This run uses the IHP SG13G2 PDK with a modified .lib file. The gates' delay, capacitance and power values were changed, so the results differ from those of the original IHP SG13G2. The other PDK files (.lef, .gds, wire RC) are unchanged.

**src/rtl/prod_accum_pkg.sv**
```systemverilog
// prod_accum_pkg
//   Shared definitions for the product accumulator and its neighbours.
//   The default product width lives here so the multiplier (z_opt) and the
//   accumulator always agree on PW.
//   Contents:
//     PW_DEF / AW_DEF / CW_DEF : default product, accumulator and run-counter widths
//     state_t                  : accumulator FSM state encoding

package prod_accum_pkg;

    localparam int PW_DEF = 16;
    localparam int AW_DEF = 24;
    localparam int CW_DEF = 4;

    typedef enum logic [1:0] {
        ST_IDLE = 2'd0,
        ST_ACC  = 2'd1,
        ST_DONE = 2'd2
    } state_t;

endpackage

```
**src/rtl/prod_accum_sat_adder.sv**
```systemverilog
// sat_adder
//   Adds a zero-extended unsigned PW-bit operand to an AW-bit accumulator.
//   With SAT=0 the result wraps modulo 2^AW. With SAT=1 any carry-out clamps
//   the result to all-ones. An all-ones accumulator therefore stays all-ones
//   for the rest of the run, since every further add either carries or adds zero.
//   Ports:
//     acc_in  input  AW  current accumulator value
//     opd_in  input  PW  unsigned operand (never sign-extended)
//     sum_out output AW  wrapped or saturated sum
//     carry   output 1   carry-out of the AW+1-bit add (overflow indication)

module sat_adder #(
    parameter int PW  = 16,
    parameter int AW  = 24,
    parameter bit SAT = 1'b0
) (
    input  logic [AW-1:0] acc_in,
    input  logic [PW-1:0] opd_in,
    output logic [AW-1:0] sum_out,
    output logic          carry
);

    logic [AW:0] sum_wide;

    // The extra top bit of the AW+1-bit sum is the overflow carry.
    always_comb begin
        sum_wide = {1'b0, acc_in} + {{(AW + 1 - PW){1'b0}}, opd_in};
        carry    = sum_wide[AW];
        if (SAT && sum_wide[AW]) begin
            sum_out = '1;
        end else begin
            sum_out = sum_wide[AW-1:0];
        end
    end

endmodule

```
**src/rtl/prod_accum.sv**
```systemverilog
// prod_accum
//   Sums a programmed-length run of unsigned products into a wide accumulator.
//   The upstream multiplier raises prod_vld only when its output has settled,
//   so bubbles of any length between products are tolerated.
//   Ports:
//     clk      input  1   clock, all state updates on the rising edge
//     clr_     input  1   synchronous active-high reset, overrides everything
//     start    input  1   begin a new run (honoured only in IDLE)
//     len      input  CW  products in the run, sampled with an accepted start
//     prod_in  input  PW  unsigned product
//     prod_vld input  1   prod_in valid this cycle
//     busy     output 1   high while accumulating
//     acc_out  output AW  registered accumulated sum
//     acc_vld  output 1   one-cycle pulse when acc_out is final
//     ovf      output 1   sticky overflow flag for the current run
//     cnt_out  output CW  products accepted so far in the run

module prod_accum
    import prod_accum_pkg::*;
#(
    parameter int PW  = PW_DEF,
    parameter int AW  = AW_DEF,
    parameter int CW  = CW_DEF,
    parameter bit SAT = 1'b0
) (
    input  logic          clk,
    input  logic          clr_,
    input  logic          start,
    input  logic [CW-1:0] len,
    input  logic [PW-1:0] prod_in,
    input  logic          prod_vld,
    output logic          busy,
    output logic [AW-1:0] acc_out,
    output logic          acc_vld,
    output logic          ovf,
    output logic [CW-1:0] cnt_out
);

    state_t        state_q, state_d;
    logic [AW-1:0] acc_q, acc_d;
    logic [CW-1:0] cnt_q, cnt_d;
    logic [CW-1:0] rem_q, rem_d;
    logic          ovf_q, ovf_d;

    logic [AW-1:0] add_sum;
    logic          add_carry;

    sat_adder #(
        .PW  (PW),
        .AW  (AW),
        .SAT (SAT)
    ) u_sat_adder (
        .acc_in  (acc_q),
        .opd_in  (prod_in),
        .sum_out (add_sum),
        .carry   (add_carry)
    );

    always_ff @(posedge clk) begin
        if (clr_) begin
            state_q <= ST_IDLE;
            acc_q   <= '0;
            cnt_q   <= '0;
            rem_q   <= '0;
            ovf_q   <= 1'b0;
        end else begin
            state_q <= state_d;
            acc_q   <= acc_d;
            cnt_q   <= cnt_d;
            rem_q   <= rem_d;
            ovf_q   <= ovf_d;
        end
    end

    // Results are held after DONE until the next accepted start, so the
    // datapath only changes on an accepted start or an accepted product.
    always_comb begin
        state_d = state_q;
        acc_d   = acc_q;
        cnt_d   = cnt_q;
        rem_d   = rem_q;
        ovf_d   = ovf_q;

        case (state_q)
            ST_IDLE: begin
                if (start) begin
                    acc_d = '0;
                    ovf_d = 1'b0;
                    cnt_d = '0;
                    if (len != '0) begin
                        rem_d   = len;
                        state_d = ST_ACC;
                    end else begin
                        // An empty run still produces a result pulse of zero.
                        state_d = ST_DONE;
                    end
                end
            end
            ST_ACC: begin
                if (prod_vld) begin
                    acc_d = add_sum;
                    if (add_carry) begin
                        ovf_d = 1'b1;
                    end
                    cnt_d = cnt_q + CW'(1);
                    rem_d = rem_q - CW'(1);
                    if (rem_q == CW'(1)) begin
                        state_d = ST_DONE;
                    end
                end
            end
            ST_DONE: begin
                state_d = ST_IDLE;
            end
            default: begin
                state_d = ST_IDLE;
            end
        endcase
    end

    assign busy    = (state_q == ST_ACC);
    assign acc_vld = (state_q == ST_DONE);
    assign acc_out = acc_q;
    assign ovf     = ovf_q;
    assign cnt_out = cnt_q;

endmodule

```
**config.mk**
```make
export PLATFORM = ihp-sg13g2
export DESIGN_NAME = prod_accum
export DESIGN_NICKNAME = d
export VERILOG_FILES = /design/src/rtl/prod_accum_pkg.sv /design/src/rtl/prod_accum_sat_adder.sv /design/src/rtl/prod_accum.sv
export SDC_FILE = /design/constraint.sdc
export NUM_CORES = 1
export LEC_CHECK = 0
export ABC_CLOCK_PERIOD_IN_PS = 2700
export BUFFER_PORTS_ARGS = -buffer_cell sg13g2_buf_1
export CORE_ASPECT_RATIO = 0.5
export CORE_MARGIN = 20
export CORE_UTILIZATION = 50
export DETAILED_ROUTE_END_ITERATION = 12
export HOLD_SLACK_MARGIN = 0.1
export LIB_FILES = /design/modified/sg13g2_stdcell_typ_1p20V_25C.lib
export PLACE_DENSITY = 0.84
export SLEW_MARGIN = 20
export SYNTH_ARGS = -nofsm -noshare
export SYNTH_HDL_FRONTEND = slang
export SYNTH_SLANG_ARGS = --single-unit
```
**constraint.sdc**
```tcl
create_clock -name clk -period 2.7 [get_ports clk]
set_input_delay 0.135 -clock clk [delete_from_list [all_inputs] [get_ports clk]]
set_output_delay 0.135 -clock clk [all_outputs]
set_load 0.02 [all_outputs]
```
**ihp-sg13g2_excerpts/config.mk**
```make
# Some lines of ihp-sg13g2/config.mk
# The design's config.mk overrides what is set with ?=.
export DONT_USE_CELLS += \
sg13g2_lgcp_1 \
sg13g2_sighold \
sg13g2_slgcp_1 \
sg13g2_dfrbp_2
export IO_PLACER_V ?= Metal2
export IO_PLACER_H ?= Metal3
export CORE_MARGIN ?= 17.5
export PLACE_DENSITY ?= 0.65
export MIN_ROUTING_LAYER    ?= Metal2
export MAX_ROUTING_LAYER    ?= Metal5
```
**ihp-sg13g2_excerpts/tech.lef**
```lef
# Some lines of ihp-sg13g2/lef/sg13g2_tech.lef
LAYER Metal1
  TYPE ROUTING ;
  DIRECTION HORIZONTAL ;
  PITCH 0.42 ;
  WIDTH 0.16 ;
END Metal1
LAYER Metal2
  TYPE ROUTING ;
  DIRECTION VERTICAL ;
  PITCH 0.48 ;
  WIDTH 0.20 ;
END Metal2
LAYER Metal3
  TYPE ROUTING ;
  DIRECTION HORIZONTAL ;
  PITCH 0.42 ;
  WIDTH 0.20 ;
END Metal3
LAYER Metal4
  TYPE ROUTING ;
  DIRECTION VERTICAL ;
  PITCH 0.48 ;
  WIDTH 0.20 ;
END Metal4
LAYER Metal5
  TYPE ROUTING ;
  DIRECTION HORIZONTAL ;
  PITCH 0.42 ;
  WIDTH 0.20 ;
END Metal5
# Some lines of ihp-sg13g2/lef/sg13g2_stdcell.lef
SITE CoreSite
  CLASS CORE ;
  SIZE 0.48 BY 3.78 ;
END CoreSite
```
**ihp-sg13g2_excerpts/setRC.tcl**
```tcl
# Some lines of ihp-sg13g2/setRC.tcl
# Resistance in kohm and capacitance in pF, per um of wire. Final timing uses extracted values instead.
set_layer_rc -layer Metal2 -resistance 2.53519E-03 -capacitance 1.69121E-04
set_layer_rc -layer Metal3 -resistance 1.54329E-03 -capacitance 1.82832E-04
set_layer_rc -layer Metal4 -resistance 6.31424E-04 -capacitance 1.66454E-04
set_layer_rc -layer Metal5 -resistance 6.84051E-04 -capacitance 8.57431E-05
set_wire_rc -signal -resistance 2.07259E-03 -capacitance 1.73072E-04
set_wire_rc -clock -resistance 2.48603E-03 -capacitance 1.44812E-04
```
**ihp-sg13g2_excerpts/modified/cells.lib**
```liberty
/* modified .lib: these are not the original PDK's values */
/* Excerpt of the modified library that the flow read. It holds, for a selection of cell families,
   the type with the most total area after synthesis of run 1. Some cells of the worst setup path
   after synthesis of run 1 are included. Some of that path's arcs have their delay table, with only
   the index points near the path's slews and loads. Of an arc's conditions, only those that set its
   delay on the path are kept. The other tables are samples, cut to their first index points. Other
   cells, attributes and tables are omitted. */
/* /design/modified/sg13g2_stdcell_typ_1p20V_25C.lib (modified) */
library (sg13g2_stdcell_typ_1p20V_25C) {
  delay_model : table_lookup;
  capacitive_load_unit (1,pf);
  leakage_power_unit : "1pW";
  time_unit : "1ns";
  voltage_unit : "1V";
  nom_voltage : 1.2;
  power_lut_template (POWER_7x7ds1) {
    variable_1 : input_transition_time;
    variable_2 : total_output_net_capacitance;
  }
  lu_table_template (TIMING_DELAY_7x7ds1) {
    variable_1 : input_net_transition;
    variable_2 : total_output_net_capacitance;
  }
  power_lut_template (passive_POWER_7x1ds1) {
    variable_1 : input_transition_time;
  }
  cell (sg13g2_a21oi_1) {
    area : 9.072;
    cell_leakage_power : 77.8444;
    pin (Y) {
      direction : "output";
      function : "!((A1*A2)+B1)";
    }
    pin (A1) {
      direction : "input";
      capacitance : 0.00403865;
      rise_capacitance : 0.00400113;
      fall_capacitance : 0.00407617;
    }
    pin (A2) {
      direction : "input";
      capacitance : 0.00408632;
      rise_capacitance : 0.0041484;
      fall_capacitance : 0.00402423;
    }
    pin (B1) {
      direction : "input";
      capacitance : 0.00385691;
      rise_capacitance : 0.00395139;
      fall_capacitance : 0.00376244;
    }
  }
  cell (sg13g2_a22oi_1) {
    area : 10.8486;
    pin (Y) {
      direction : "output";
      function : "!((A1*A2)+(B1*B2))";
      timing () {
        related_pin : "B1";
        timing_sense : negative_unate;
        timing_type : combinational;
        when : "(A1 * !A2)";
        cell_fall (TIMING_DELAY_7x7ds1) {
          index_1 ("0.0966, 0.174, 0.3294");
          index_2 ("0.001, 0.0234");
          values ( \
            "0.0533606, 0.139215", \
            "0.0662147, 0.165112", \
            "0.0836015, 0.207546" \
          );
        }
      }
    }
    pin (A1) {
      direction : "input";
      capacitance : 0.00415884;
      rise_capacitance : 0.00412796;
      fall_capacitance : 0.00418971;
    }
    pin (A2) {
      direction : "input";
      capacitance : 0.00414822;
      rise_capacitance : 0.00421706;
      fall_capacitance : 0.0040794;
    }
    pin (B1) {
      direction : "input";
      capacitance : 0.00407075;
      rise_capacitance : 0.00425457;
      fall_capacitance : 0.00388694;
    }
    pin (B2) {
      direction : "input";
      capacitance : 0.00404062;
      rise_capacitance : 0.00412558;
      fall_capacitance : 0.00395568;
    }
  }
  cell (sg13g2_and3_1) {
    area : 12.7008;
    cell_leakage_power : 145.195;
    pin (X) {
      direction : "output";
      function : "(A*B*C)";
      timing () {
        related_pin : "A";
        timing_sense : positive_unate;
        timing_type : combinational;
        cell_rise (TIMING_DELAY_7x7ds1) {
          index_1 ("0.0186, 0.0966, 0.174");
          index_2 ("0.001, 0.0234");
          values ( \
            "0.0692233, 0.127441", \
            "0.093709, 0.15232", \
            "0.111534, 0.171327" \
          );
        }
      }
    }
    pin (A) {
      direction : "input";
      capacitance : 0.00266251;
      rise_capacitance : 0.00265503;
      fall_capacitance : 0.00266997;
    }
    pin (B) {
      direction : "input";
      capacitance : 0.00264013;
      rise_capacitance : 0.00268436;
      fall_capacitance : 0.0025959;
    }
    pin (C) {
      direction : "input";
      capacitance : 0.0026486;
      rise_capacitance : 0.00270544;
      fall_capacitance : 0.00259177;
    }
  }
  cell (sg13g2_buf_1) {
    area : 7.2576;
    cell_leakage_power : 84.9441;
    pin (X) {
      direction : "output";
      function : "A";
    }
    pin (A) {
      direction : "input";
      capacitance : 0.00330455;
      rise_capacitance : 0.00334739;
      fall_capacitance : 0.00326171;
    }
  }
  cell (sg13g2_buf_2) {
    area : 9.072;
    pin (X) {
      direction : "output";
      function : "A";
      timing () {
        related_pin : "A";
        timing_sense : positive_unate;
        timing_type : combinational;
        cell_fall (TIMING_DELAY_7x7ds1) {
          index_1 ("0.0186, 0.0966");
          index_2 ("0.001, 0.0468");
          values ( \
            "0.0579953, 0.11644", \
            "0.0924623, 0.152142" \
          );
        }
      }
    }
    pin (A) {
      direction : "input";
      capacitance : 0.00382412;
      rise_capacitance : 0.00388798;
      fall_capacitance : 0.00376026;
    }
  }
  cell (sg13g2_dfrbpq_1) {
    area : 48.9888;
    cell_leakage_power : 490.095;
    pin (Q) {
      direction : "output";
      function : "IQ";
      timing () {
        related_pin : "CLK";
        timing_sense : non_unate;
        timing_type : rising_edge;
        cell_rise (TIMING_DELAY_7x7ds1) {
          index_1 ("0.0186, 0.0966, 0.174");
          index_2 ("0.0234, 0.039");
          values ( \
            "0.203832, 0.243682", \
            "0.238926, 0.278883", \
            "0.26243, 0.302377" \
          );
        }
      }
    }
    pin (CLK) {
      direction : "input";
      capacitance : 0.00282507;
      rise_capacitance : 0.00302874;
      fall_capacitance : 0.00258746;
      internal_power () {
        rise_power (passive_POWER_7x1ds1) {
          index_1 ("0.0186, 0.0966");
          values ( \
            "0.0121515, 0.0117266" \
          );
        }
      }
    }
    pin (D) {
      direction : "input";
      capacitance : 0.00144801;
      rise_capacitance : 0.00143772;
      fall_capacitance : 0.00145831;
    }
    pin (RESET_B) {
      direction : "input";
      capacitance : 0.00518839;
      rise_capacitance : 0.00519852;
      fall_capacitance : 0.00517995;
    }
    ff (IQ,IQN) {
      clear : "RESET_B'";
      clocked_on : "CLK";
      next_state : "D";
    }
  }
  cell (sg13g2_inv_1) {
    area : 5.4432;
    cell_leakage_power : 42.2121;
    pin (Y) {
      direction : "output";
      function : "!(A)";
      timing () {
        related_pin : "A";
        timing_sense : negative_unate;
        timing_type : combinational;
        cell_rise (TIMING_DELAY_7x7ds1) {
          index_1 ("0.0186, 0.0966");
          index_2 ("0.001, 0.0234, 0.039");
          values ( \
            "0.0201534, 0.083199, 0.125574", \
            "0.0390367, 0.124831, 0.168895" \
          );
        }
      }
    }
    pin (A) {
      direction : "input";
      capacitance : 0.00312552;
      rise_capacitance : 0.00318193;
      fall_capacitance : 0.00306912;
    }
  }
  cell (sg13g2_mux2_1) {
    area : 18.144;
    cell_leakage_power : 209.388;
    pin (X) {
      direction : "output";
      function : "(!S*A0)+(S*A1)";
      timing () {
        related_pin : "A0";
        timing_sense : positive_unate;
        timing_type : combinational;
        cell_rise (TIMING_DELAY_7x7ds1) {
          index_1 ("0.0186, 0.0966");
          index_2 ("0.001, 0.0234");
          values ( \
            "0.0489904, 0.092782", \
            "0.0710123, 0.11501" \
          );
        }
      }
    }
    pin (A0) {
      direction : "input";
      capacitance : 0.00372594;
      rise_capacitance : 0.00378283;
      fall_capacitance : 0.00366903;
    }
    pin (A1) {
      direction : "input";
      capacitance : 0.00386538;
      rise_capacitance : 0.00392205;
      fall_capacitance : 0.00380871;
    }
    pin (S) {
      direction : "input";
      capacitance : 0.00676742;
      rise_capacitance : 0.00682943;
      fall_capacitance : 0.0067054;
    }
  }
  cell (sg13g2_nand2_2) {
    area : 10.8864;
    pin (Y) {
      direction : "output";
      function : "!(A*B)";
      timing () {
        related_pin : "A";
        timing_sense : negative_unate;
        timing_type : combinational;
        cell_fall (TIMING_DELAY_7x7ds1) {
          index_1 ("0.0966, 0.174");
          index_2 ("0.001, 0.0468");
          values ( \
            "0.0350382, 0.122317", \
            "0.0435308, 0.148207" \
          );
        }
      }
    }
    pin (A) {
      direction : "input";
      capacitance : 0.00581528;
      rise_capacitance : 0.00591159;
      fall_capacitance : 0.00571899;
    }
    pin (B) {
      direction : "input";
      capacitance : 0.00594166;
      rise_capacitance : 0.0061904;
      fall_capacitance : 0.00569291;
    }
  }
  cell (sg13g2_nand3_1) {
    area : 9.072;
    cell_leakage_power : 76.7226;
    pin (Y) {
      direction : "output";
      function : "!(A*B*C)";
    }
    pin (A) {
      direction : "input";
      capacitance : 0.00299496;
      rise_capacitance : 0.00303237;
      fall_capacitance : 0.00295755;
    }
    pin (B) {
      direction : "input";
      capacitance : 0.00312987;
      rise_capacitance : 0.00323951;
      fall_capacitance : 0.00302023;
    }
    pin (C) {
      direction : "input";
      capacitance : 0.00309834;
      rise_capacitance : 0.00322426;
      fall_capacitance : 0.00297241;
    }
  }
  cell (sg13g2_nor2_1) {
    area : 7.2576;
    cell_leakage_power : 53.9003;
    pin (Y) {
      direction : "output";
      function : "!(A+B)";
      timing () {
        related_pin : "A";
        timing_sense : negative_unate;
        timing_type : combinational;
        cell_rise (TIMING_DELAY_7x7ds1) {
          index_1 ("0.0186, 0.0966");
          index_2 ("0.001, 0.0234, 0.039");
          values ( \
            "0.029783, 0.122771, 0.186514", \
            "0.0465835, 0.144868, 0.208826" \
          );
        }
      }
      internal_power () {
        related_pin : "B";
        rise_power (POWER_7x7ds1) {
          index_1 ("0.0186, 0.0966, 0.174");
          index_2 ("0.001, 0.0234");
          values ( \
            "0.00221144, 0.00262507", \
            "0.00212886, 0.0023743", \
            "0.00228141, 0.00235241" \
          );
        }
      }
    }
    pin (A) {
      direction : "input";
      capacitance : 0.00331434;
      rise_capacitance : 0.00328328;
      fall_capacitance : 0.00334541;
    }
    pin (B) {
      direction : "input";
      capacitance : 0.00318178;
      rise_capacitance : 0.00326212;
      fall_capacitance : 0.00310142;
    }
  }
  cell (sg13g2_o21ai_1) {
    area : 9.072;
    cell_leakage_power : 83.5824;
    pin (Y) {
      direction : "output";
      function : "!((A1+A2)*B1)";
      timing () {
        related_pin : "A1";
        timing_sense : negative_unate;
        timing_type : combinational;
        cell_fall (TIMING_DELAY_7x7ds1) {
          index_1 ("0.0186, 0.0966, 0.174, 0.3294");
          index_2 ("0.001, 0.0234");
          values ( \
            "0.0505135, 0.154109", \
            "0.0798013, 0.192445", \
            "0.0979757, 0.224865", \
            "0.121502, 0.277458" \
          );
        }
      }
      internal_power () {
        related_pin : "B1";
        rise_power (POWER_7x7ds1) {
          index_1 ("0.0186, 0.0966, 0.174");
          index_2 ("0.001, 0.0234, 0.039");
          values ( \
            "0.00238207, 0.00310443, 0.00309371", \
            "0.00216635, 0.00277245, 0.00282726", \
            "0.00237491, 0.00256898, 0.00276077" \
          );
        }
      }
    }
    pin (A1) {
      direction : "input";
      capacitance : 0.00411329;
      rise_capacitance : 0.0042263;
      fall_capacitance : 0.00400028;
    }
    pin (A2) {
      direction : "input";
      capacitance : 0.00407553;
      rise_capacitance : 0.0043036;
      fall_capacitance : 0.00384747;
    }
    pin (B1) {
      direction : "input";
      capacitance : 0.00391575;
      rise_capacitance : 0.00402554;
      fall_capacitance : 0.00380596;
    }
  }
  cell (sg13g2_or3_1) {
    area : 12.7008;
    pin (X) {
      direction : "output";
      function : "(A+B+C)";
      timing () {
        related_pin : "C";
        timing_sense : positive_unate;
        timing_type : combinational;
        cell_fall (TIMING_DELAY_7x7ds1) {
          index_1 ("0.0966, 0.174");
          index_2 ("0.001, 0.0234");
          values ( \
            "0.127174, 0.195008", \
            "0.147929, 0.216939" \
          );
        }
      }
    }
    pin (A) {
      direction : "input";
      capacitance : 0.00295742;
      rise_capacitance : 0.00296948;
      fall_capacitance : 0.00294537;
    }
    pin (B) {
      direction : "input";
      capacitance : 0.0028815;
      rise_capacitance : 0.00292339;
      fall_capacitance : 0.0028396;
    }
    pin (C) {
      direction : "input";
      capacitance : 0.00273951;
      rise_capacitance : 0.0028493;
      fall_capacitance : 0.00262973;
    }
  }
  cell (sg13g2_or4_1) {
    area : 14.5152;
    cell_leakage_power : 139.002;
    pin (X) {
      direction : "output";
      function : "(A+B+C+D)";
    }
    pin (A) {
      direction : "input";
      capacitance : 0.00295015;
      rise_capacitance : 0.00296516;
      fall_capacitance : 0.00293514;
    }
    pin (B) {
      direction : "input";
      capacitance : 0.00284675;
      rise_capacitance : 0.00288676;
      fall_capacitance : 0.00280675;
    }
    pin (C) {
      direction : "input";
      capacitance : 0.0028094;
      rise_capacitance : 0.00286752;
      fall_capacitance : 0.0027513;
    }
    pin (D) {
      direction : "input";
      capacitance : 0.00271581;
      rise_capacitance : 0.00283469;
      fall_capacitance : 0.00259693;
    }
  }
  cell (sg13g2_tiehi) {
    area : 7.2576;
    cell_leakage_power : 37.1623;
    pin (L_HI) {
      direction : "output";
      function : "1";
    }
  }
  cell (sg13g2_xnor2_1) {
    area : 14.5152;
    cell_leakage_power : 126.599;
    pin (Y) {
      direction : "output";
      function : "!(A^B)";
      timing () {
        related_pin : "A";
        timing_sense : non_unate;
        timing_type : combinational;
        cell_rise (TIMING_DELAY_7x7ds1) {
          index_1 ("0.0186, 0.0966");
          index_2 ("0.001, 0.0234");
          values ( \
            "0.0342695, 0.117441", \
            "0.0516208, 0.137707" \
          );
        }
      }
    }
    pin (A) {
      direction : "input";
      capacitance : 0.0081516;
      rise_capacitance : 0.00819972;
      fall_capacitance : 0.00810347;
    }
    pin (B) {
      direction : "input";
      capacitance : 0.00737805;
      rise_capacitance : 0.00740893;
      fall_capacitance : 0.00734716;
    }
  }
}
```
(results with the modified .lib)
# Cells and area after synthesis of run 1, for the excerpt's cell types
[synth_cells_by_type]
columns = ["cell_type", "n", "total_area_um2"]
rows = [
  ["dfrbpq_1", 35, 1714.6],
  ["o21ai_1", 42, 381.0],
  ["nor2_1", 43, 312.1],
  ["nand3_1", 24, 217.7],
  ["a21oi_1", 23, 208.7],
  ["a22oi_1", 14, 151.9],
  ["xnor2_1", 10, 145.2],
  ["inv_1", 24, 130.6],
  ["or4_1", 7, 101.6],
  ["buf_1", 13, 94.3],
  ["and3_1", 6, 76.2],
  ["mux2_1", 2, 36.3],
  ["or3_1", 1, 12.7],
  ["nand2_2", 1, 10.9],
  ["buf_2", 1, 9.1],
  ["tiehi", 1, 7.3],
  ["types not in the excerpt (15)", 106, 1110.4],
  ["all cells", 353, 4720.5],
]

# Cell delays on the worst setup path before layout of run 1
# No wires, ideal clock.
[synth_launch]
path_kind = "reg2reg"
launch_clk_at_ns = 0.0000
[synth_path_arcs]
columns = ["cell_type", "pins", "edge_in_out", "input_transition_ns", "load_cap_pF", "arc_delay_ns"]
rows = [
  ["dfrbpq_1", "CLK->Q", "rise->rise", 0.0000, 0.0343, 0.2234],
  ["nand2_2", "A->Y", "rise->fall", 0.1352, 0.0154, 0.0694],
  ["o21ai_1", "A1->Y", "fall->rise", 0.0544, 0.0194, 0.2294],
  ["a21oi_2", "A1->Y", "rise->fall", 0.2448, 0.0179, 0.1196],
  ["o21ai_1", "A1->Y", "fall->rise", 0.0874, 0.0257, 0.2924],
  ["a22oi_1", "B1->Y", "rise->fall", 0.3101, 0.0038, 0.0963],
  ["buf_2", "A->X", "fall->fall", 0.0726, 0.0359, 0.1270],
  ["a22oi_1", "A1->Y", "fall->rise", 0.0636, 0.0160, 0.1313],
  ["o21ai_1", "A1->Y", "rise->fall", 0.1417, 0.0173, 0.1782],
  ["or3_1", "C->X", "fall->fall", 0.1392, 0.0040, 0.1478],
  ["a21oi_1", "A2->Y", "fall->rise", 0.0352, 0.0014, 0.0521],
]
[synth_path_end]
arrival_time_ns = 1.6670
t_required_ns = 2.5825
setup_slack_ns = 0.9155

(results with the modified .lib)
==> results of run 1 <==
-- registers in the layout, indices dropped and copies added, names as in the netlist --
signal,flops
cnt_out,4
rem_q,4
acc_out,24
state_q,2
ovf,1
-- where the power goes --
group	internal [mW]	switching (mW)	total, mW
sequential	0.806	0.0213	0.828
combinational	0.0758	0.148	0.224
clock	0.128	0.138	0.267
total	1.01	0.308	1.32
-- layer usage --
metal	wire, um	share of wire, %	vias to the layer above
Metal4	356	3.6	0
Metal5	0	0	-
Metal2	5010	51	1201
Metal1	-	-	1467
Metal3	4400	45	77
-- cell families after synthesis --
| kind of cell | Yosys count | share of synthesized area [%] |
|---|---|---|
| compound gates | 96 | 20.7 |
| xor+xnor | 18 | 5.53 |
| buf+inv | 38 | 4.96 |
| flops | 35 | 36.3 |
| mux | 2 | 0.769 |
| other cells | 1 | 0.154 |
| simple gates | 163 | 31.6 |
-- Yosys cell counts --
| library cell | count |
|---|---|
| nor2_1 | 43 |
| nor2b_1 | 4 |
| or3_2 | 1 |
| mux2_1 | 2 |
| or3_1 | 1 |
| nand3b_1 | 3 |
| buf_2 | 1 |
| or2_1 | 3 |
| or4_1 | 7 |
| and4_1 | 3 |
| a221oi_1 | 8 |
| nand4_1 | 10 |
| inv_1 | 24 |
| and2_1 | 6 |
| xnor2_1 | 10 |
| and3_1 | 6 |
| nand2_1 | 23 |
| o21ai_1 | 42 |
| nand2_2 | 1 |
| nor4_1 | 9 |
| a21o_1 | 7 |
| tiehi | 1 |
| a22oi_1 | 14 |
| nand3_1 | 24 |
| buf_1 | 13 |
| a21oi_2 | 2 |
| xor2_1 | 8 |
| a21oi_1 | 23 |
| dfrbpq_1 | 35 |
| nand2b_1 | 5 |
| nor3_1 | 14 |
-- metrics by stage --
stage | setup WS (ns) | power [mW] | area (um^2) | hold slack [ns]
2_1_floorplan | 0.916 | 0.991 | 4970 | 0.235
3_3_place_gp | 0.751 | 1.05 | 5390 | 0.264
3_5_place_dp | 0.664 | 1.06 | 5390 | 0.267
4_1_cts | 0.659 | 1.32 | 5550 | 0.119
5_1_grt | 0.485 | 1.38 | 5550 | 0.117
6_report | 0.607 | 1.32 | 5550 | 0.129
-- area by class of cell --
cell class / count / area (um^2)
multi-input combinational: 279 / 2770
inverter: 24 / 131
timing repair buffer: 73 / 530
clock inverter: 5 / 27.2
clock buffer: 9 / 131
tie: 35 / 254
fill: 475 / 3240
sequential: 35 / 1710
-- how the worst max path moves through the flow --
stage	from	to	slack (ns)	cells after the start
3_3_place_gp	prod_in[1]	acc_out[22]	0.75	10
4_1_cts	acc_out[0]	acc_out[22]	0.66	9
6_report	acc_out[0]	acc_out[22]	0.61	9
2_1_floorplan	acc_out[0]	acc_out[22]	0.92	10
3_5_place_dp	prod_in[1]	acc_out[22]	0.66	10
5_1_grt	acc_out[0]	acc_out[22]	0.48	9
-- worst register-to-register path, stage by stage (launching register included) --
cell      delay (ns)
dfrbpq_1        0.22
nand2_2         0.07
o21ai_1         0.25
a21oi_2         0.14
o21ai_1         0.38
a221oi_1        0.24
a22oi_1         0.21
o21ai_1         0.24
o21ai_1         0.16
a21oi_1         0.07
==> impl_metrics.env, run 1 <==
export IMPL_fin_util_pct=63.2
export IMPL_report_final_slew_viol_count=0
export IMPL_diodes=0
export IMPL_insertion_delay_ns=0.23
export IMPL_final_instance_count_excl_fill=460
export IMPL_hold_start="prod_in[0]"
export IMPL_min_period_ns=2.09
export IMPL_p_leak_nw=151
export IMPL_cellPowerDensity_nw_per_um2=237
export IMPL_cp_num_buf_inv=0
export IMPL_die_w_um=177
export IMPL_cpMostUsedCell="o21ai_1"
export IMPL_antenna_left=0
export IMPL_crit_chain="nand2_2, o21ai_1, a21oi_2, o21ai_1, a221oi_1, a22oi_1, o21ai_1, o21ai_1, a21oi_1"
export IMPL_cts_root_buf="buf_4"
export IMPL_fanout_violations=0
export IMPL_cp_data_required_time_ns=2.80
export IMPL_cts_hold_buf=0
export IMPL_cp_top_family="compound AO/OA/AOI/OAI gates"
export IMPL_metal4_usage_pct=0.116
export IMPL_start_util_pct=53.7
export IMPL_drive_above_1_share_pct=2.83
export IMPL_period_share_pct=77.5
export IMPL_r2r_setup_slack_ns=0.61
export IMPL_critPathSlowestCell="o21ai_1"
export IMPL_yosysWarnings=1
export IMPL_min_to="acc_out[0]"
export IMPL_worstSetupStartpointType="flip-flop"
export IMPL_synth_top_area_share_pct=36.3
export IMPL_ys_ff_latch=35
export IMPL_avgSynthCellArea_um2=13.4
export IMPL_first_pass_iters=4
export IMPL_vias=2745
export IMPL_grtUsagemetal2_pct=17.1
export IMPL_grt_busiest_layer="Metal2"
export IMPL_io_buffer_count=54
export IMPL_critical_path_max_fanout=7
export IMPL_holdPathStages=4
export IMPL_viasPerCell=5.97
export IMPL_grt_max_degree=9
export IMPL_grt_pass1_vias=2705
export IMPL_cts_sink_count=35
export IMPL_final_common_cell="buf_1"
export IMPL_ys_seq_area_share_pct=36.3
export IMPL_yosysTopAreaCell="dfrbpq_1"
export IMPL_fmax_mhz=478
export IMPL_die_area_um2=19300
export IMPL_reg2reg_to="acc_out[22]"
export IMPL_routed_wl_um=9770
export IMPL_synthTopCellsByArea="dfrbpq_1, o21ai_1, nor2_1"
export IMPL_grt_util_metal3_pct=11.3
export IMPL_synth_cell_types=31
export IMPL_track_usage_pct=6.98
export IMPL_fp_row_count=17
export IMPL_drc=0
export IMPL_hold_viol_final=0
export IMPL_syn_cell_area_um2=4720
export IMPL_worstMarginPinSlew_ns=0.547
export IMPL_crit_type="flip-flop to flip-flop"
export IMPL_grt_pass1_wl_um=15800
export IMPL_worstSetupEndpointType="flip-flop"
export IMPL_tapCellCount=0
export IMPL_layout_common_cells="buf_1, nor2_1, o21ai_1"
export IMPL_cts_tree="built"
export IMPL_critPathMaxStageDelay_ns=0.38
export IMPL_rsz0062_at_grt="false"
export IMPL_finalSetupViolCount=0
export IMPL_fin_nets=481
export IMPL_antenna_found_initial=0
export IMPL_cts_clk_slew_worst_paths_ns=0.04
export IMPL_cts_resized=0
export IMPL_drtIter0Drc=198
export IMPL_r2r_start="acc_out[0]"
export IMPL_core_area_um2=8790
export IMPL_cts_max_level=3
export IMPL_gp_congestion=0.490
export IMPL_hpwl_um=7820
export IMPL_cts_buffer_depth=2
export IMPL_die_h_um=109
export IMPL_slew_headroom_pct=78.2
export IMPL_r2r_cells=9
export IMPL_cp_arrival_ns=2.20
export IMPL_drv_cap=0
export IMPL_area_delta_synth_final_pct=17.6
export IMPL_worstHoldPathType="input port to flip-flop"
export IMPL_ios=55
export IMPL_wl_per_cell_um=21.2
export IMPL_timing_setup_tns_ns=0
export IMPL_overflow=0
export IMPL_postSynthCellCount=353
export IMPL_cts_setup_buffers=0
export IMPL_ir_worst_vdd_mv=3.92
export IMPL_fin_skew_ns=0.00673
export IMPL_cts_buffers_inserted=9
export IMPL_dp_cells=446
export IMPL_outcome="finished clean"
Note: power is estimated with default switching activity, not from simulation.
==> run 2, diff against run 1 <==
--- a/config.mk
+++ b/config.mk
@@ -5,7 +5,7 @@
 export SDC_FILE = /design/constraint.sdc
 export NUM_CORES = 1
 export LEC_CHECK = 0
-export ABC_CLOCK_PERIOD_IN_PS = 2700
+export ABC_CLOCK_PERIOD_IN_PS = 2000
 export BUFFER_PORTS_ARGS = -buffer_cell sg13g2_buf_1
 export CORE_ASPECT_RATIO = 0.5
 export CORE_MARGIN = 20
==> constraint.sdc (replaced) <==
create_clock -name clk -period 2 [get_ports clk]
set_input_delay 0.1 -clock clk [delete_from_list [all_inputs] [get_ports clk]]
set_output_delay 0.1 -clock clk [all_outputs]
set_load 0.02 [all_outputs]
(results with the modified .lib)
==> impl_metrics.env, run 2 (same netlist as run 1, synthesis figures left out) <==
export IMPL_outcome="finished clean"
export IMPL_cp_data_required_time_ns=2.11
export IMPL_finalSetupViolCount=0
export IMPL_cts_clk_slew_worst_paths_ns=0.04
export IMPL_cts_max_level=3
export IMPL_fin_nets=490
export IMPL_layout_common_cells="buf_1, nor2_1, o21ai_1"
export IMPL_route_metal4_wl_um=380
export IMPL_worstSetupEndpointType="flip-flop"
export IMPL_r2r_start="acc_out[1]"
export IMPL_slew_headroom_pct=81.0
export IMPL_ios=55
export IMPL_p_leak_nw=146
export IMPL_die_w_um=177
export IMPL_cellPowerDensity_nw_per_um2=317
export IMPL_vias=2806
export IMPL_metal2_length_um=5220
export IMPL_insertion_delay_ns=0.23
export IMPL_dr_wl_metal3_um=4310
export IMPL_worstSetupStartpointType="input port"
export IMPL_r2r_setup_slack_ns=0.22
export IMPL_cts_sink_count=35
export IMPL_grt_pass1_wl_um=16200
export IMPL_diodes=0
export IMPL_cts_resized=0
export IMPL_reg2reg_to="acc_out[22]"
export IMPL_cts_root_buf="buf_4"
export IMPL_tapCellCount=0
export IMPL_fp_row_count=17
export IMPL_critical_path_max_fanout=5
export IMPL_die_h_um=109
export IMPL_report_final_slew_viol_count=0
export IMPL_period_share_pct=91.8
export IMPL_gp_congestion=0.490
export IMPL_start_util_pct=53.7
export IMPL_drv_cap=0
export IMPL_grt_max_degree=9
export IMPL_hpwl_um=7710
export IMPL_cp_endpoint="acc_out[22]"
export IMPL_final_instance_count_excl_fill=469
export IMPL_area_delta_synth_final_pct=20.0
export IMPL_r2r_cells=11
export IMPL_timing_setup_tns_ns=0
export IMPL_holdWs_ns=0.111
export IMPL_cts_buffers_inserted=9
export IMPL_n_fill_cell=498
export IMPL_min_period_ns=1.84
export IMPL_crit_type="input port to flip-flop"
export IMPL_worstHoldPathType="input port to flip-flop"
export IMPL_drc=0
export IMPL_cts_buffer_depth=2
export IMPL_rsz0062_at_grt="false"
export IMPL_drtIter0Drc=141
export IMPL_antenna_found_initial=0
export IMPL_fin_skew_ns=0.00680
export IMPL_core_area_um2=8790
export IMPL_fmax_mhz=545
export IMPL_ir_worst_vdd_mv=3.36
export IMPL_final_common_cell="buf_1"
export IMPL_fanout_violations=0
export IMPL_cp_arrival_ns=1.95
export IMPL_overflow=0
export IMPL_cts_tree="built"
export IMPL_track_usage_pct=7.09
export IMPL_antenna_left=0
export IMPL_viasPerCell=5.98
export IMPL_largest_reg_flops=24
export IMPL_routed_wl_um=9910
export IMPL_grt_pass1_vias=2723
export IMPL_worstMarginPinSlew_ns=0.477
export IMPL_wl_per_cell_um=21.1
export IMPL_drive_above_1_share_pct=3.20
export IMPL_dp_cells=448
export IMPL_die_area_um2=19300
export IMPL_io_buffer_count=54
export IMPL_setup_worst_path_start="prod_in[0]"
export IMPL_hold_viol_final=0
export IMPL_first_pass_iters=4
## run 2: cell types whose count changed in the layout (fill, tap and decap cells not counted)
| cell | before | now |
|---|---|---|
| buf_1 | 73 | 75 |
| buf_2 | 0 | 2 |
| dlygate4sd3_1 | 0 | 5 |
## run 2: worst min-delay path by stage
| stage | from | endpoint | slack, ns | cells after the start |
|---|---|---|---|---|
| 2_1_floorplan | start | state_q[1] | 0.20 | 2 |
| 3_3_place_gp | ovf | ovf | 0.26 | 2 |
| 3_5_place_dp | ovf | ovf | 0.27 | 2 |
| 4_1_cts | prod_vld | state_q[1] | 0.10 | 3 |
| 5_1_grt | prod_vld | state_q[1] | 0.11 | 3 |
| 6_report | prod_vld | state_q[1] | 0.11 | 3 |
## run 2: repair_timing
item,CTS,global route
hold endpoints to repair,4,0
setup buffers,0,2
hold buffers,5,0
endpoints found under the setup margin,0,3
## run 2: routing by layer
layer	global-route usage, %	up-vias	part of all wire [%]
Metal5	0	-	0.010
Metal4	0	2	3.8
Metal3	11.2	83	43
Metal2	17.9	1226	53
Metal1	-	1495	-
## run 2: worst max-delay path, cell delays in order
cell and delay, ns:
dlygate4sd3_1 0.34, buf_1 0.09, nand2_2 0.06, o21ai_1 0.25
a21oi_2 0.14, o21ai_1 0.13, buf_2 0.12, a221oi_1 0.13
a22oi_1 0.19, o21ai_1 0.11, buf_2 0.11, or3_1 0.12
a21oi_1 0.06
## run 2: area by class of cell
type / count / area, um^2 / area share, %
Inverter: 24 / 131 / 2.31
Sequential cell: 35 / 1710 / 30.3
Clock buffer: 9 / 131 / 2.31
Timing Repair Buffer: 82 / 644 / 11.4
Clock inverter: 5 / 27.2 / 0.480
Tie cell: 35 / 254 / 4.48
Multi-Input combinational cell: 279 / 2770 / 48.8
## run 2: through the flow
step                      power [mW]  util (%)  setup WS [ns]  instance area, um^2
after floorplan                 1.34         -          0.216                 4970
after global placement          1.42      61.5          0.276                 5410
after detailed placement        1.43      61.5          0.191                 5410
after CTS                       1.80      64.3          0.102                 5650
after global routing            1.87      64.5         0.0639                 5670
final                           1.80      64.5          0.165                 5670
## run 2: power by group
group | switching [mW] | total (mW) | internal (mW)
clock | 0.195 | 0.369 | 0.173
sequential | 0.0285 | 1.12 | 1.09
combinational | 0.202 | 0.311 | 0.109
==> run 3, diff against run 2 <==
--- a/config.mk
+++ b/config.mk
@@ -5,7 +5,6 @@
 export SDC_FILE = /design/constraint.sdc
 export NUM_CORES = 1
 export LEC_CHECK = 0
-export ABC_CLOCK_PERIOD_IN_PS = 2000
 export BUFFER_PORTS_ARGS = -buffer_cell sg13g2_buf_1
 export CORE_ASPECT_RATIO = 0.5
 export CORE_MARGIN = 20
==> constraint.sdc (replaced) <==
create_clock -name clk -period 2.2 [get_ports clk]
set_input_delay 0.11 -clock clk [delete_from_list [all_inputs] [get_ports clk]]
set_output_delay 0.11 -clock clk [all_outputs]
set_load 0.02 [all_outputs]
(results with the modified .lib)
==> impl_metrics.env, run 3 (same netlist as run 1, synthesis figures left out) <==
export IMPL_outcome="finished clean"
export IMPL_cts_sink_count=35
export IMPL_timing_setup_tns_ns=0
export IMPL_hpwl_um=7520
export IMPL_crit_type="input port to flip-flop"
export IMPL_cts_hold_buf=4
export IMPL_overflow=0
export IMPL_antenna_found_initial=0
export IMPL_fin_skew_ns=0.00684
export IMPL_fin_nets=486
export IMPL_holdWs_ns=0.110
export IMPL_insertion_delay_ns=0.23
export IMPL_drv_cap=0
export IMPL_route_metal4_wl_um=328
export IMPL_placed_cell_area_um2=5400
export IMPL_drive_above_1_share_pct=2.80
export IMPL_worstSetupEndpointType="flip-flop"
export IMPL_worstHoldPathType="input port to flip-flop"
export IMPL_cellPowerDensity_nw_per_um2=289
export IMPL_cts_buffer_depth=2
export IMPL_period_share_pct=87.5
export IMPL_min_period_ns=1.92
export IMPL_hold_start="len[0]"
export IMPL_grt_pass1_vias=2676
export IMPL_worstSetupStartpointType="input port"
export IMPL_slew_headroom_pct=79.3
export IMPL_cts_max_level=3
export IMPL_routed_wl_um=9650
export IMPL_track_usage_pct=6.89
export IMPL_cts_setup_buffers=0
export IMPL_cp_arrival_ns=2.03
export IMPL_layout_common_cells="buf_1, nor2_1, o21ai_1"
export IMPL_wl_per_cell_um=20.8
export IMPL_gp_congestion=0.490
export IMPL_core_area_um2=8790
export IMPL_dr_wl_metal3_um=4330
export IMPL_setup_worst_path_start="prod_in[0]"
export IMPL_cts_buffers_inserted=9
export IMPL_ios=55
export IMPL_area_delta_synth_final_pct=19.1
export IMPL_rsz0062_at_grt="false"
export IMPL_diodes=0
export IMPL_drc=0
export IMPL_n_fill_cell=490
export IMPL_worstMarginPinSlew_ns=0.518
export IMPL_finalSetupViolCount=0
export IMPL_viasPerCell=5.98
export IMPL_largest_reg_flops=24
export IMPL_grt_pass1_wl_um=15800
export IMPL_r2r_start="acc_out[1]"
export IMPL_fanout_violations=0
export IMPL_cp_data_required_time_ns=2.31
export IMPL_antenna_left=0
export IMPL_grt_max_degree=9
export IMPL_hold_viol_final=0
export IMPL_die_area_um2=19300
export IMPL_cts_root_buf="buf_4"
export IMPL_die_h_um=109
export IMPL_vias=2780
export IMPL_tapCellCount=0
export IMPL_fmax_mhz=520
export IMPL_final_common_cell="buf_1"
export IMPL_postLayoutCellArea_um2=5620
export IMPL_start_util_pct=53.7
export IMPL_first_pass_iters=4
export IMPL_fp_row_count=17
export IMPL_report_final_slew_viol_count=0
export IMPL_cts_clk_slew_worst_paths_ns=0.04
export IMPL_p_leak_nw=148
export IMPL_cts_resized=0
export IMPL_cts_tree="built"
export IMPL_io_buffer_count=54
export IMPL_critical_path_max_fanout=5
export IMPL_ir_worst_vdd_mv=5.85
export IMPL_drtIter0Drc=148
export IMPL_metal2_length_um=4990
export IMPL_die_w_um=177
run 3: cell types whose count changed in the layout (fill, tap and decap cells not counted):
cell           before  now
buf_1              75   74
buf_2               2    0
dlygate4sd3_1       5    4
run 3: worst paths after layout:
kind	to	slack, ns	cells past startpoint
setup / recovery	acc_out[22]	0.28	11
hold / removal	rem_q[0]	0.11	3
setup reg to reg	acc_out[22]	0.37	9
hold reg to reg	cnt_out[3]	0.28	2
run 3: through the flow:
stage / cells / worst slack [ns] / util [%] / power [mW]
5_1_grt: 465 / 0.143 / 64.0 / 1.69
6_report: 465 / 0.276 / 64.0 / 1.62
3_5_place_dp: 447 / 0.395 / 61.4 / 1.30
3_3_place_gp: 447 / 0.460 / 61.4 / 1.29
2_1_floorplan: 387 / 0.416 / - / 1.22
4_1_cts: 465 / 0.317 / 64.0 / 1.63
run 3: layout make-up:
class	count	area, um^2	share of cell area, %
inverters	24	131	2.32
clock inverters	5	27.2	0.484
multi-input cells	279	2770	49.2
clock buffers	9	131	2.32
tie cells	35	254	4.52
flip-flops and latches	35	1710	30.5
repair buffers	78	602	10.7
run 3: report_power, final:
group / internal, mW / switching (mW) / total (mW)
registers: 0.989 / 0.0261 / 1.02
logic: 0.0985 / 0.183 / 0.281
clock network: 0.157 / 0.170 / 0.328
run 3: per-layer routing:
metal,vias up,global-route usage [%],part of all wire [%]
Metal2,1228,16.8,52
Metal1,1481,-,-
Metal5,-,0,0
Metal4,0,0.0465,3.4
Metal3,71,11.3,45
run 3: worst max-delay path, cell delays in order:
cell and delay [ns]:
dlygate4sd3_1 0.34, buf_1 0.09, nand2_2 0.06, o21ai_1 0.25
a21oi_2 0.14, o21ai_1 0.24, a22oi_1 0.20, a22oi_1 0.18
o21ai_1 0.22, o21ai_1 0.15, a21oi_1 0.06
